<file path="src/rtl/sc_pkg.sv">
// Shared types and helpers for the stochastic-computing bitstream counter.
package sc_pkg;

    typedef enum logic [1:0] {SC_IDLE, SC_RUN, SC_DONE} sc_state_t;

    // Stream length exponents beyond the SNG width are saturated to a full-period run.
    function automatic int unsigned clamp_len(input int unsigned len, input int unsigned width);
        return (len > width) ? width : len;
    endfunction

endpackage

</file>
<file path="src/rtl/sc_bit_counter.sv">
// Ones/valid-bit counter pair; clear has priority over enable.
module sc_bit_counter #(
    parameter int unsigned WIDTH = 8
) (
    input  logic           clk_i,
    input  logic           rst_i,
    input  logic           clr_i,
    input  logic           en_i,
    input  logic           z_i,
    output logic [WIDTH:0] ones_o,
    output logic [WIDTH:0] cycles_o
);

    logic [WIDTH:0] ones_q;
    logic [WIDTH:0] cycles_q;

    always_ff @(posedge clk_i or posedge rst_i) begin
        if (rst_i) begin
            ones_q   <= '0;
            cycles_q <= '0;
        end else if (clr_i) begin
            ones_q   <= '0;
            cycles_q <= '0;
        end else if (en_i) begin
            ones_q   <= ones_q + {{WIDTH{1'b0}}, z_i};
            cycles_q <= cycles_q + {{WIDTH{1'b0}}, 1'b1};
        end
    end

    assign ones_o   = ones_q;
    assign cycles_o = cycles_q;

endmodule

</file>
<file path="src/rtl/sc_et_counter.sv">
// Counts ones of a stochastic bitstream over 2^len_log2 valid bits, with optional
// threshold early termination and a one-cycle clear pulse to the upstream SNG.
module sc_et_counter
    import sc_pkg::*;
#(
    parameter  int unsigned WIDTH = 8,
    localparam int unsigned LW    = $clog2(WIDTH + 1)
) (
    input  logic           clk,
    input  logic           rst,
    input  logic           start,
    input  logic [LW-1:0]  len_log2,
    input  logic [WIDTH:0] thresh,
    input  logic           et_en,
    input  logic           z,
    input  logic           z_valid,
    output logic           sng_clr,
    output logic           busy,
    output logic           done,
    output logic [WIDTH:0] ones,
    output logic [WIDTH:0] cycles,
    output logic [WIDTH:0] result,
    output logic           et_hit,
    output logic           decision
);

    sc_state_t      state_q, state_d;
    logic [LW-1:0]  len_q, len_d;
    logic [WIDTH:0] thresh_q, thresh_d;
    logic           et_en_q, et_en_d;
    logic           et_hit_q, et_hit_d;
    logic           decision_q, decision_d;
    logic           sng_clr_q;

    logic [WIDTH:0]   ones_w, cycles_w;
    logic [WIDTH:0]   n_len, ones_n, cyc_n;
    logic [WIDTH+1:0] reach_sum;
    logic [LW-1:0]    shift_amt;
    logic             hit_above, hit_below, at_end;

    sc_bit_counter #(.WIDTH(WIDTH)) u_cnt (
        .clk_i    (clk),
        .rst_i    (rst),
        .clr_i    (start),
        .en_i     ((state_q == SC_RUN) && z_valid && !start),
        .z_i      (z),
        .ones_o   (ones_w),
        .cycles_o (cycles_w)
    );

    // Counts as they will stand after this edge's sample; ET compares against these.
    assign n_len     = {{WIDTH{1'b0}}, 1'b1} << len_q;
    assign ones_n    = ones_w + {{WIDTH{1'b0}}, z};
    assign cyc_n     = cycles_w + {{WIDTH{1'b0}}, 1'b1};
    assign reach_sum = {1'b0, ones_n} + {1'b0, n_len - cyc_n};
    assign hit_above = et_en_q && (ones_n >= thresh_q);
    assign hit_below = et_en_q && (reach_sum < {1'b0, thresh_q});
    assign at_end    = (cyc_n == n_len);

    always_comb begin
        state_d    = state_q;
        len_d      = len_q;
        thresh_d   = thresh_q;
        et_en_d    = et_en_q;
        et_hit_d   = et_hit_q;
        decision_d = decision_q;
        if (start) begin
            state_d    = SC_RUN;
            len_d      = LW'(clamp_len(32'(len_log2), WIDTH));
            thresh_d   = thresh;
            et_en_d    = et_en;
            et_hit_d   = 1'b0;
            decision_d = 1'b0;
        end else begin
            case (state_q)
                SC_RUN: begin
                    if (z_valid && (hit_above || hit_below || at_end)) begin
                        state_d    = SC_DONE;
                        decision_d = hit_above;
                        et_hit_d   = (hit_above || hit_below) && (cyc_n < n_len);
                    end
                end
                SC_DONE: state_d = SC_IDLE;
                default: ;
            endcase
        end
    end

    always_ff @(posedge clk or posedge rst) begin
        if (rst) begin
            state_q    <= SC_IDLE;
            len_q      <= '0;
            thresh_q   <= '0;
            et_en_q    <= 1'b0;
            et_hit_q   <= 1'b0;
            decision_q <= 1'b0;
            sng_clr_q  <= 1'b0;
        end else begin
            state_q    <= state_d;
            len_q      <= len_d;
            thresh_q   <= thresh_d;
            et_en_q    <= et_en_d;
            et_hit_q   <= et_hit_d;
            decision_q <= decision_d;
            sng_clr_q  <= start;
        end
    end

    // Rescale the raw count to full scale 2^WIDTH.
    assign shift_amt = LW'(WIDTH) - len_q;
    assign result    = ones_w << shift_amt;

    assign sng_clr  = sng_clr_q;
    assign busy     = (state_q == SC_RUN);
    assign done     = (state_q == SC_DONE);
    assign ones     = ones_w;
    assign cycles   = cycles_w;
    assign et_hit   = et_hit_q;
    assign decision = decision_q;

endmodule

</file>
<file path="config.mk">
export PLATFORM = asap7
export DESIGN_NAME = sc_et_counter
export DESIGN_NICKNAME = d
export VERILOG_FILES = /design/src/rtl/sc_pkg.sv /design/src/rtl/sc_bit_counter.sv /design/src/rtl/sc_et_counter.sv
export SDC_FILE = /design/constraint.sdc
export NUM_CORES = 1
export LEC_CHECK = 0
export ABC_AREA = 1
export BUFFER_PORTS_ARGS = -buffer_cell BUFx4_ASAP7_75t_R
export CAP_MARGIN = 10
export CELL_PAD_IN_SITES_DETAIL_PLACEMENT = 1
export CELL_PAD_IN_SITES_GLOBAL_PLACEMENT = 1
export CORE_AREA = 0.5 0.5 11.3 11.5
export CORNER = TC
export DETAILED_ROUTE_END_ITERATION = 10
export DIE_AREA = 0 0 11.8 12
export HOLD_SLACK_MARGIN = 10.0
export PLACE_DENSITY_LB_ADDON = 0.05
export SLEW_MARGIN = 10
export SYNTH_ARGS = -nofsm -noshare
export SYNTH_HDL_FRONTEND = slang
export SYNTH_SLANG_ARGS = --single-unit
</file>
<file path="constraint.sdc">
# times in ps, capacitances in fF
create_clock -name clk -period 880 [get_ports clk]
set_clock_uncertainty 20 [all_clocks]
set_input_delay 44 -clock clk [delete_from_list [all_inputs] [get_ports clk]]
set_output_delay 44 -clock clk [all_outputs]
set_load 5 [all_outputs]
</file>
* Yosys cells after proc, flatten, opt, wreduce, memory -nomap -nowiden
Index checks and enable logic that the tools add are counted.
** Operators by class
- Add/sub/neg operators :: 5
- Order comparisons :: 4
- Equal/unequal tests :: 4
- Shift-type cells :: 2
- Multiplexer cells :: 14
- Reductions and logical operators :: 15
** Operators by type and width (number)
- 9-bit 2-to-1 mux :: 4
- 9-bit by 9-bit adder with 10-bit output :: 1
- 10-bit by 9-bit < comparator with 1-bit output :: 1
- 9-bit by 1-bit adder with 9-bit output :: 1
- 9-bit by 1-bit adder with 9-bit output (second input constant) :: 1
- 9-bit == test :: 1
- 9-bit greater-or-equal comparator :: 1
- 9-bit < comparator :: 1
- 1-bit by 4-bit left shift with 9-bit output (first input constant) :: 1
- 9-bit by 4-bit left shift with 9-bit output :: 1
- 9-bit subtractor :: 1
- 1-bit logical AND :: 6
- 1-bit 2-to-1 mux :: 6
- 2-bit nonzero test :: 3
- 4-bit greater-than comparator (second input constant) :: 1
- 2-bit 2-to-1 mux :: 2
- 4-bit 2-to-1 mux :: 1
- 2-bit one-hot mux with 2 select lines :: 1
- 2-bit AND reduction :: 2
- 4-bit subtractor (first input constant) :: 1
- 3-bit by 2-bit inequality test with 1-bit output (second input constant) :: 1
- 3-bit nonzero test :: 1
- 2-bit by 1-bit == test with 1-bit output (second input constant) :: 1
- 2-bit == test (second input constant) :: 1
- 2 further kinds :: 3
** Word-level totals
- Register bits :: 37
- Bits of input ports :: 19
- Output and inout port bits :: 32
- Logic and storage cells :: 53

* Logic depth before layout (Yosys ltp)
Gate-level depths: netlist of the first run.
- Word-level depth :: 11
- Gate-level depth with buffers :: 24
- Gate-level depth less buffers :: 24

* Modules after synthesis
Synthesis of the first run repeated with hierarchy kept, for this count alone.
** Second synthesis, totals
- Cells, all modules :: 547
- Area total of the unflattened synthesis :: 64.342 um^2
** By module, submodules not included
- sc_et_counter :: instances 1, cells an instance 439, area each 49.091 um^2, sequential area each 7.203 um^2
- sc_bit_counter :: instances 1, cells an instance 108, area each 15.251 um^2, sequential area each 6.823 um^2

* Worst setup path before layout of the first run
OpenSTA, ideal clock, no wires.
- Path type :: register -> register
- Start :: register len_q[3]
- End :: register et_hit_q, in the netlist et_hit
- Library setup time :: 26.9 ps
- Data arrival time :: 670.5 ps
- Slack :: 162.6 ps
- Stages on the path, launching flop included :: 21
- Buffers on the path :: 0
- Period minus slack after synthesis :: 717.4 ps
- Cell sequence :: DFFASRHQNx1 -> NAND2x1 -> NOR2x1 -> FAx1 -> INVx1 -> FAx1 -> INVx1 -> FAx1 -> FAx1 -> FAx1 -> OR3x1 -> OA211x2 -> FAx1 -> AND2x2 -> AOI21x1 -> NAND2x2 -> NAND2x1 -> AOI21x1 -> AOI21x1 -> NAND2x1 -> OAI21x1
** Between the ends
- Longest elaborated chain between the ends :: 10
- Elaborated cells between the ends (all ways) :: 16
- Classes of those cells :: add/sub: 2; order compare: 2; eq/ne: 1; shift: 1; mux: 3; reduce/logical: 7
** Ends and longest elaborated chain
- from (decl) :: RTL line sc_et_counter.sv:28 : logic [LW-1:0] len_q, len_d;
- from (signal assigned) :: RTL line sc_et_counter.sv:100 : len_q <= len_d;
- 1-bit by 4-bit left shift with 9-bit output (*) :: RTL line sc_et_counter.sv:52 : assign n_len = {{WIDTH{1'b0}}, 1'b1} << len_q;
- 9-bit subtractor :: RTL line sc_et_counter.sv:55 : assign reach_sum = {1'b0, ones_n} + {1'b0, n_len - cyc_n};
- 9-bit by 9-bit adder with 10-bit output :: RTL line sc_et_counter.sv:55
- 10-bit by 9-bit < comparator with 1-bit output :: RTL line sc_et_counter.sv:57 : assign hit_below = et_en_q && (reach_sum < {1'b0, thresh_q});
- 1-bit logical AND :: RTL line sc_et_counter.sv:57
- 1-bit logical OR :: RTL line sc_et_counter.sv:77, sc_et_counter.sv:80
- 1-bit logical AND or 1-bit logical OR (tied branches) :: RTL line sc_et_counter.sv:80, sc_et_counter.sv:77
- 1-bit 2-to-1 mux or 1-bit logical AND (tied branches) :: RTL line sc_et_counter.sv:77 : if (z_valid && (hit_above || hit_below || at_end)) begin
- 1-bit 2-to-1 mux or 2-bit nonzero test (tied branches)
- 1-bit 2-to-1 mux or 2-bit AND reduction (tied branches)
- to (signal assigned) :: RTL line sc_et_counter.sv:103 : et_hit_q <= et_hit_d;
- to (decl) :: RTL line sc_et_counter.sv:31 : logic et_hit_q, et_hit_d;
Mark *: on every way between the ends. The rest lies on a longest branch, timed or not. The select of a mux whose other input is x is not followed.
A chain may end at the register's enable or synchronous reset.

* Final worst setup path of the first run
- Start :: register len_q[0]
- End :: register et_hit_q, in the netlist et_hit
Same word-level chain as after synthesis.

==> results.yml, run 1 <==
drt:
  antenna_left: 0
  wl_per_cell_um: 1.828
  dr.pass1.iters: 4
  vias_per_cell: 6.437
  drt_iter0_markers: 53
  drc: 0
  via_count: 4049
  wl_um: 1150
logic_synthesis:
  netlist.top_cell.by_area: "DFFASRHQNx1"
  ys_seq_area_frac: 0.2613
  ys_seq_elements: 37
  netlist_instances: 433
  syn_area_um2: 53.67
  syn_area_per_cell_um2: 0.1239
  synth.top_cell.area_share: 0.2613
  synth_ff_type: "DFFASRHQNx1"
  yosysMostFrequentCell: "INVx1"
  ys_async_sr_fraction: 1.000
  synthTopCellsByArea: "DFFASRHQNx1 26%, NOR2x1 8.0%, AOI21x1 6.5%"
  ys_warn_count: 1
  synth_cell_type_count: 37
  synth_common_cells: "72 x INVx1, 49 x NOR2x1, 37 x DFFASRHQNx1"
power:
  clockPowerShare: 0.169
  switching_share: 0.4790
  combPwrFrac: 0.602
  p_int_mw: 0.09508
  vdd_drop_max_mv: 1.117
  power.switching_mw: 0.08745
  sequentialPowerShare: 0.229
  p_leak_nw: 50.72
  p_per_area_mw_per_mm2: 2811
  power_mw: 0.1826
die:
  die_h_um: 12
  dieArea_um2: 141.6
  ios: 51
  die_w_um: 11.80
  row_count: 40
  coreArea_um2: 116.1
  start_util: 0.4624
finish:
  multiInputGateArea_um2: 35.08
  nFillCells: 882
  areaGrowthSynthToFinish_pct: 21.03
  nNetsFinal: 573
  antenna_cells: 0
  regArea_um2: 14.03
  drive_gt1_frac: 0.3024
clock_tree:
  numClockSinks: 37
  cts_buffers: 5
  cts_tree: "done"
  clock_path_buffers: 2
  htreeDepth: 2
  postCtsResizedCells: 0
  cts_root_buf: "BUFx4"
  cts.clk_slew.worst_paths_ps: 27
  clk_latency_ps: 58
global_routing:
  grt_max_degree: 38
  overflow: 0
  grt_pass1_wl_um: 1847
  grt_pass1_vias: 3954
  grt_usage: 0.1014
sta:
  fin_crit_sh: 0.8820
  worst_slack_ps: 103.8
  setup_viol: 0
  fmax_ghz: 1.288
  final_hold_viol_count: 0
  worst_pin_slew_ps: 132.2
  fin_setup_tns_ps: 0
  period_minus_slack_ps: 776.2
  slew_violations: 0
  relSlewSlack: 0.5868
  grt_setup_unrepaired: "false"
status:
  status: "finished, final reports clean"
flow_run:
  max-cap-violations: 0
critical_path:
  path_class: "reg2reg"
  ff2ff_path_depth: 22
  critPathMaxStageDelay_ps: 74
  end_kind: "register"
  timing.rr.start: "len_q[0]"
  r2r-end: "et_hit"
  worstPathArrival_ps: 797
  crit_family: "adder cells"
  reg2reg_slack_ps: 104
  path_cells: "BUFx3 > INVx1 > NAND2x1 > NOR2x1 > FAx1 > INVx1 > FAx1 > INVx1 > FAx1 > FAx1 > FAx1 > OR3x1 > OA211x2 > FAx1 > AND2x2 > AOI21x1 > NAND2x2 > NAND2x1 > AOI21x1 > AOI21x1 > NAND2x1 > OAI21x1"
  critPathMaxFanout: 12
  startpoint_type: "register"
  path_common_cell: "FAx1"
  crit_slowest_cell: "FAx1"
  worstPathRequired_ps: 901
  path_buf_inv: 4
placed_design:
  place.gp.congestion: 0.5142
  io_buffers: 50
  place_ws_ps: 92.53
  place_hpwl_um: 930.5
worst_hold_path:
  hp-class: "in2async"
-- layer usage --
metal / global-route usage / wire length, um / up-vias
M2: 0.2338 / 447 / 2276
M4: 0.01748 / 71 / 27
M6: 0 / 0 / 0
M7: 0 / 0 / -
M5: 0.02141 / 22 / 0
M1: - / - / 1594
M3: 0.2185 / 609 / 152
-- worst max-delay path by stage --
| stage | cells past startpoint | to | slack, ps | from |
|---|---|---|---|---|
| 6_report | 22 | et_hit | 104 | len_q[0] |
| 5_1_grt | 22 | et_hit | 64 | len_q[0] |
| 4_1_cts | 22 | et_hit | 96 | len_q[0] |
| 3_5_place_dp | 22 | et_hit | 93 | len_q[0] |
| 3_3_place_gp | 22 | et_hit | 110 | len_q[0] |
| 2_1_floorplan | 20 | et_hit | 163 | len_q[3] |
-- cell type report --
cell class	count	share of cell area
Multi-Input combinational cell	304	0.5401
Sequential cell	37	0.2159
Timing Repair Buffer	81	0.1138
Inverter	82	0.05769
Tap cell	80	0.03591
Tie cell	37	0.02492
Clock buffer	6	0.008979
Clock inverter	2	0.002694
-- worst min-delay path: stages --
cell   delay (ps)
BUFx4          22
INVx1           8
BUFx3          51
-- stage by stage --
| step | instance area, um2 | utilization | hold WS [ps] | instances |
|---|---|---|---|---|
| 5_1_grt | 64.95 | 0.5597 | 10.73 | 629 |
| 2_1_floorplan | 55.24 | - | 13.62 | 469 |
| 3_3_place_gp | 62.08 | 0.5349 | 37.30 | 592 |
| 4_1_cts | 64.81 | 0.5584 | 10.24 | 627 |
| 3_5_place_dp | 62.08 | 0.5349 | 36.78 | 592 |
| 6_report | 64.95 | 0.5597 | 6.704 | 629 |
-- flip-flops by register name (all words and copies together), names as in the netlist --
register and cells:
sng_clr 1, u_cnt.ones_o 9, len_q 4, u_cnt.cycles_o 9
decision 1, et_hit 1, thresh_q 9, et_en_q 1
state_q 2
-- kinds of logic (layout without fill, tap and decap cells) --
group,Yosys count,after routing,synth area share
buffers and inverters,91,171,0.08422
and+or+nand+nor,144,144,0.2809
adders and majority gates,10,10,0.03260
AOI/OAI and AO/OA,127,127,0.2709
xor gates and xnor gates,23,23,0.06927
DFF,37,37,0.2613
other,1,37,0.0008150
-- placed cells by master (no fill, tap or decap), types with 20 or more instances in the layout --
cell / n
INVx1: 72
BUFx4: 55
NOR2x1: 49
DFFASRHQNx1: 37
TIEHIx1: 37
NAND2x1: 36
AOI21x1: 30
BUFx2: 30
OAI21x1: 28
AO21x1: 25
XOR2x2: 20
-- power by group through the flow --
stage | clock [mW] | sequential [mW] | combinational (mW)
2_1_floorplan | 0 | 0.0410 | 0.0948
3_3_place_gp | 0 | 0.0427 | 0.107
3_5_place_dp | 0 | 0.0428 | 0.108
4_1_cts | 0.0319 | 0.0418 | 0.110
5_1_grt | 0.0331 | 0.0421 | 0.116
6_report | 0.0309 | 0.0417 | 0.110
-- timing repair --
action / in CTS / in global routing
setup buffers: 0 / 0
hold buffers: 27 / 2
endpoints found under the setup margin: 0 / 0
endpoints found under the hold margin: 15 / 2
No activity file was read; power rests on OpenSTA's default activity.
==> inputs of run 2 (changes only) <==
==> constraint.sdc (replaced) <==
# times in ps, capacitances in fF
create_clock -name clk -period 840 [get_ports clk]
set_clock_uncertainty 20 [all_clocks]
set_input_delay 42 -clock clk [delete_from_list [all_inputs] [get_ports clk]]
set_output_delay 42 -clock clk [all_outputs]
set_load 5 [all_outputs]
==> results.yml, run 2 (synthesis gave the netlist of run 1 again) <==
status:
  status: "finished, final reports clean"
finish:
  nNetsFinal: 578
  design_area_um2: 65.32
  multiInputGateArea_um2: 35.08
  areaGrowthSynthToFinish_pct: 21.71
  regArea_um2: 14.03
  antenna_cells: 0
  nFillCells: 903
  final_cells: 634
  drive_gt1_frac: 0.3087
  layout_common_cells: "72 x INVx1, 55 x BUFx4, 49 x NOR2x1, 37 x DFFASRHQNx1, 37 x TIEHIx1"
  final_util: 0.5628
  layout_commonest_cell: "INVx1"
drt:
  antenna_left: 0
  wl_um: 1154
  wl_per_cell_um: 1.820
  vias_per_cell: 6.353
  via_count: 4028
  dr_wl_m4_um: 78
  dr_wl_m3_um: 607
  highest_layer: "M5"
  drt_iter0_markers: 52
  drc: 0
  m2_length_um: 444
  dr.pass1.iters: 3
sta:
  slew_violations: 0
  final_hold_viol_count: 0
  period_minus_slack_ps: 759.8
  worst_pin_slew_ps: 133.5
  setup_viol: 0
  fmax_ghz: 1.316
  worst_slack_ps: 80.24
  fin_crit_sh: 0.9045
  grt_setup_unrepaired: "false"
  fin_hold_ws_ps: 15.21
  relSlewSlack: 0.5830
  fin_setup_tns_ps: 0
die:
  die_w_um: 11.80
  die_h_um: 12
  start_util: 0.4624
  dieArea_um2: 141.6
  ios: 51
  coreArea_um2: 116.1
  row_count: 40
clock_tree:
  cts_setup_buffers: 0
  htreeDepth: 2
  postCtsResizedCells: 0
  cts_tree: "done"
  numClockSinks: 37
  cts_buffers: 5
  clk_latency_ps: 58
  cts.clk_slew.worst_paths_ps: 24
  clock_path_buffers: 2
  cts_root_buf: "BUFx4"
placed_design:
  dp.cells: 592
  place_hpwl_um: 927.5
  io_buffers: 50
  place.gp.congestion: 0.5170
  place_ws_ps: 71.09
  placed_area_um2: 62.08
global_routing:
  grt_usage: 0.1034
  grt_max_degree: 38
  overflow: 0
  grt_pass1_vias: 3999
  grt_pass1_wl_um: 1903
critical_path:
  critPathMaxFanout: 6
  crit_slowest_cell: "DFFASRHQNx1"
  path_class: "reg2reg"
  path_cells: "NAND2x1 > NOR2x1 > FAx1 > INVx1 > FAx1 > INVx1 > FAx1 > FAx1 > FAx1 > OR3x1 > OA211x2 > FAx1 > AND2x2 > AOI21x1 > NAND2x2 > NAND2x1 > AOI21x1 > AOI21x1 > NAND2x1 > OAI21x1"
  end_kind: "register"
  critPathMaxStageDelay_ps: 78
  path_common_cell: "FAx1"
  worstPathArrival_ps: 780
  worstPathRequired_ps: 860
  startpoint_type: "register"
power:
  p_per_area_mw_per_mm2: 2938
  power_mw: 0.1919
  vdd_drop_max_mv: 1.100
  p_leak_nw: 51.12
flow_run:
  max-cap-violations: 0
worst_hold_path:
  hp-class: "in2reg"
-- run 2: path summary, 6_finish.rpt --
kind	startpoint	end	slack, ps	depth (start not counted)
max in group asynchronous	rst	len_q[2]	743	4
min in group asynchronous	rst	sng_clr	24	4
max	len_q[3]	et_hit	80	20
min	len_log2[3]	len_q[3]	15	4
max reg2reg	len_q[3]	et_hit	80	20
min reg2reg	decision	decision	37	1
-- run 2: per-layer routing --
| layer | GRT usage | vias up |
|---|---|---|
| M1 | - | 1606 |
| M2 | 0.2368 | 2243 |
| M3 | 0.2217 | 147 |
| M4 | 0.02063 | 32 |
| M5 | 0.02255 | 0 |
| M6 | 0 | 0 |
| M7 | 0 | - |
-- run 2: power by group --
group / switching, mW / leakage, nW / total [mW] / internal, mW
Combinational: 0.0673 / 44.5 / 0.116 / 0.0482
Clock: 0.0194 / 0.870 / 0.0327 / 0.0132
Sequential: 0.00510 / 5.76 / 0.0437 / 0.0386
Total: 0.0919 / 51.1 / 0.192 / 0.100
-- run 2: repair_timing --
item,in CTS,in global routing
hold buffers,34,0
hold endpoints to repair,20,0
setup endpoints to repair,0,0
-- run 2: area by class of cell --
cell class	count	area share
multi-input cells	304	0.5371
flip-flops and latches	37	0.2147
repair buffers	86	0.1188
inverters	82	0.05737
well taps	80	0.03571
tie cells	37	0.02478
clock buffers	6	0.008929
clock inverters	2	0.002679
-- run 2: worst max-delay path, delay by kind of cell, from the launching register on --
kind	cells	cell delay, ps
simple gates	7	203
buf+inv	2	40
flops	1	78
compound gates	5	113
fa+ha+maj	6	285
==> inputs of run 3 (changes only) <==
--- a/config.mk
+++ b/config.mk
@@ -10,13 +10,14 @@
 export CAP_MARGIN = 10
 export CELL_PAD_IN_SITES_DETAIL_PLACEMENT = 1
 export CELL_PAD_IN_SITES_GLOBAL_PLACEMENT = 1
-export CORE_AREA = 0.5 0.5 11.3 11.5
+export CORE_AREA = 0.5 0.5 12.4 12.6
 export CORNER = TC
 export DETAILED_ROUTE_END_ITERATION = 10
-export DIE_AREA = 0 0 11.8 12
+export DIE_AREA = 0 0 12.9 13.1
 export HOLD_SLACK_MARGIN = 10.0
 export PLACE_DENSITY_LB_ADDON = 0.05
-export SLEW_MARGIN = 10
 export SYNTH_ARGS = -nofsm -noshare
 export SYNTH_HDL_FRONTEND = slang
+export SYNTH_HIERARCHICAL = 1
+export SYNTH_MINIMUM_KEEP_SIZE = 0
 export SYNTH_SLANG_ARGS = --single-unit
==> constraint.sdc (replaced) <==
# times in ps, capacitances in fF
create_clock -name clk -period 870 [get_ports clk]
set_clock_uncertainty 20 [all_clocks]
set_input_delay 43.5 -clock clk [delete_from_list [all_inputs] [get_ports clk]]
set_output_delay 43.5 -clock clk [all_outputs]
set_load 5 [all_outputs]
==> results.yml, run 3 <==
logic_synthesis:
  netlist_instances: 547
  synth_common_cells: "89 x INVx1, 75 x NOR2x1, 60 x NAND2x1"
  synth_ff_type: "DFFASRHQNx1"
  ys_async_sr_fraction: 1.000
  synthTopCellsByArea: "DFFASRHQNx1 22%, NOR2x1 10%, AOI21x1 8.9%"
  syn_area_um2: 64.34
  netlist.top_cell.by_area: "DFFASRHQNx1"
  synth_cell_type_count: 41
  ys_seq_elements: 37
  syn_area_per_cell_um2: 0.1176
  ys_warn_count: 33
  yosysMostFrequentCell: "INVx1"
  ys_seq_area_frac: 0.2180
  synth.top_cell.area_share: 0.2180
power:
  p_leak_nw: 61.32
  power.switching_mw: 0.08656
  clockPowerShare: 0.207
  vdd_drop_max_mv: 0.8794
  switching_share: 0.4645
  sequentialPowerShare: 0.219
  p_per_area_mw_per_mm2: 2457
  combPwrFrac: 0.574
  p_int_mw: 0.09973
die:
  die_w_um: 12.90
  dieArea_um2: 169.0
  ios: 51
  coreArea_um2: 140.5
  die_h_um: 13.10
  row_count: 44
  start_util: 0.4580
critical_path:
  worstPathRequired_ps: 893
  end_kind: "register"
  ff2ff_path_depth: 23
  critPathMaxFanout: 16
  reg2reg_slack_ps: 117
  startpoint_type: "register"
  r2r-end: "et_hit"
  timing.rr.start: "len_q[0]"
  path_class: "reg2reg"
  worstPathArrival_ps: 777
drt:
  dr_wl_m3_um: 713
  vias_per_cell: 6.569
  drc: 0
  wl_um: 1383
  dr_wl_m4_um: 86
  m2_length_um: 552
  antenna_left: 0
  drt_iter0_markers: 55
  wl_per_cell_um: 1.842
  dr.pass1.iters: 4
  via_count: 4933
clock_tree:
  cts.clk_slew.worst_paths_ps: 24
  clock_path_buffers: 2
  numClockSinks: 37
  htreeDepth: 2
  cts_root_buf: "BUFx4"
  clk_latency_ps: 58
  cts_tree: "done"
  cts_buffers: 5
finish:
  layout_commonest_cell: "INVx1"
  areaGrowthSynthToFinish_pct: 17.90
  drive_gt1_frac: 0.2730
  final_util: 0.5400
  nNetsFinal: 686
  antenna_cells: 0
  layout_common_cells: "89 x INVx1, 75 x NOR2x1, 60 x NAND2x1, 55 x BUFx4, 49 x AOI21x1"
worst_hold_path:
  worstHoldStart: "start"
  hp-class: "in2reg"
  min_to: "sng_clr"
  hold_depth: 2
status:
  status: "finished, final reports clean"
global_routing:
  grt_max_degree: 35
  grt_pass1_vias: 4881
  grt_usage: 0.1067
  overflow: 0
  grt_pass1_wl_um: 2252
sta:
  final_hold_viol_count: 0
  relSlewSlack: 0.4432
  setup_viol: 0
  fin_hold_ws_ps: 15.92
  fin_setup_tns_ps: 0
  period_minus_slack_ps: 753.3
  grt_setup_unrepaired: "false"
  slew_violations: 0
  fin_crit_sh: 0.8659
  fmax_ghz: 1.327
  worst_pin_slew_ps: 178.2
placed_design:
  io_buffers: 50
  place_hpwl_um: 1144
  place.gp.congestion: 0.5641
flow_run:
  max-cap-violations: 0
[run 3: layout make-up]
| cell class | count | area [um2] |
|---|---|---|
| fill | 1111 | 64.63 |
| multi-input combinational | 398 | 44.64 |
| sequential | 37 | 14.03 |
| timing repair buffer | 81 | 7.363 |
| inverter | 102 | 4.651 |
| tap | 88 | 2.566 |
| tie | 37 | 1.618 |
| clock buffer | 8 | 0.9914 |
[run 3: power by group through the flow]
stage	logic, mW	clock network [mW]	registers [mW]
finish	0.107	0.0386	0.0408
global route	0.113	0.0409	0.0410
CTS	0.107	0.0395	0.0408
detailed placement	0.105	0	0.0418
global placement	0.103	0	0.0417
floorplan	0.0911	0	0.0403
[run 3: cell families after synthesis]
group / Yosys count / synth area share
flops: 37 / 0.2180
compound gates: 149 / 0.2656
xor+xnor: 26 / 0.06504
other cells: 2 / 0.001360
fa+ha+maj: 11 / 0.02810
simple gates: 212 / 0.3351
buf+inv: 110 / 0.08679
[run 3: routing by layer]
layer  part of all wire  GRT usage
M7                    0          0
M6                    0          0
M5                0.022    0.02176
M4                0.062    0.01981
M3                 0.52     0.2306
M2                 0.40     0.2425
[run 3: critical path, cell delays in order (launching register included)]
cell and delay (ps):
DFFASRHQNx1 117, AND2x4 51, AO21x1 27, FAx1 32
INVx1 28, FAx1 75, INVx1 21, FAx1 31
INVx1 23, FAx1 69, OAI22x1 23, INVx1 16
OAI21x1 15, AOI21x1 15, NOR2x1 14, AOI21x1 16
AOI21x1 14, AOI21x1 15, NAND2x1 12, AOI21x1 24
NOR2x2 20, AOI21x1 26, NAND2x1 16, NAND2x1 13
[run 3: how the worst max path moves through the flow]
stage / from / to / slack, ps / cells after the start
after detailed placement: len_q[0] / et_hit / 121 / 23
after CTS: len_q[0] / et_hit / 121 / 23
after global routing: len_q[0] / et_hit / 87 / 23
final: len_q[0] / et_hit / 117 / 23
after floorplan: u_cnt/cycles_o[0] / et_hit / 194 / 24
after global placement: len_q[0] / et_hit / 144 / 23
[run 3: metrics by stage]
step	setup WS [ps]	cell area, um2	instances	power [mW]
floorplan	194.0	65.87	582	0.1314
global placement	143.8	72.61	712	0.1451
detailed placement	120.6	72.61	712	0.1464
CTS	120.6	75.86	751	0.1876
global route	86.54	75.86	751	0.1945
finish	116.7	75.86	751	0.1864
[run 3: repair_timing]
action / 4_1_cts / 5_1_grt
hold endpoints to repair: 17 / 0
resized for setup: 0 / 0
hold buffers: 31 / 0
setup buffers: 0 / 0
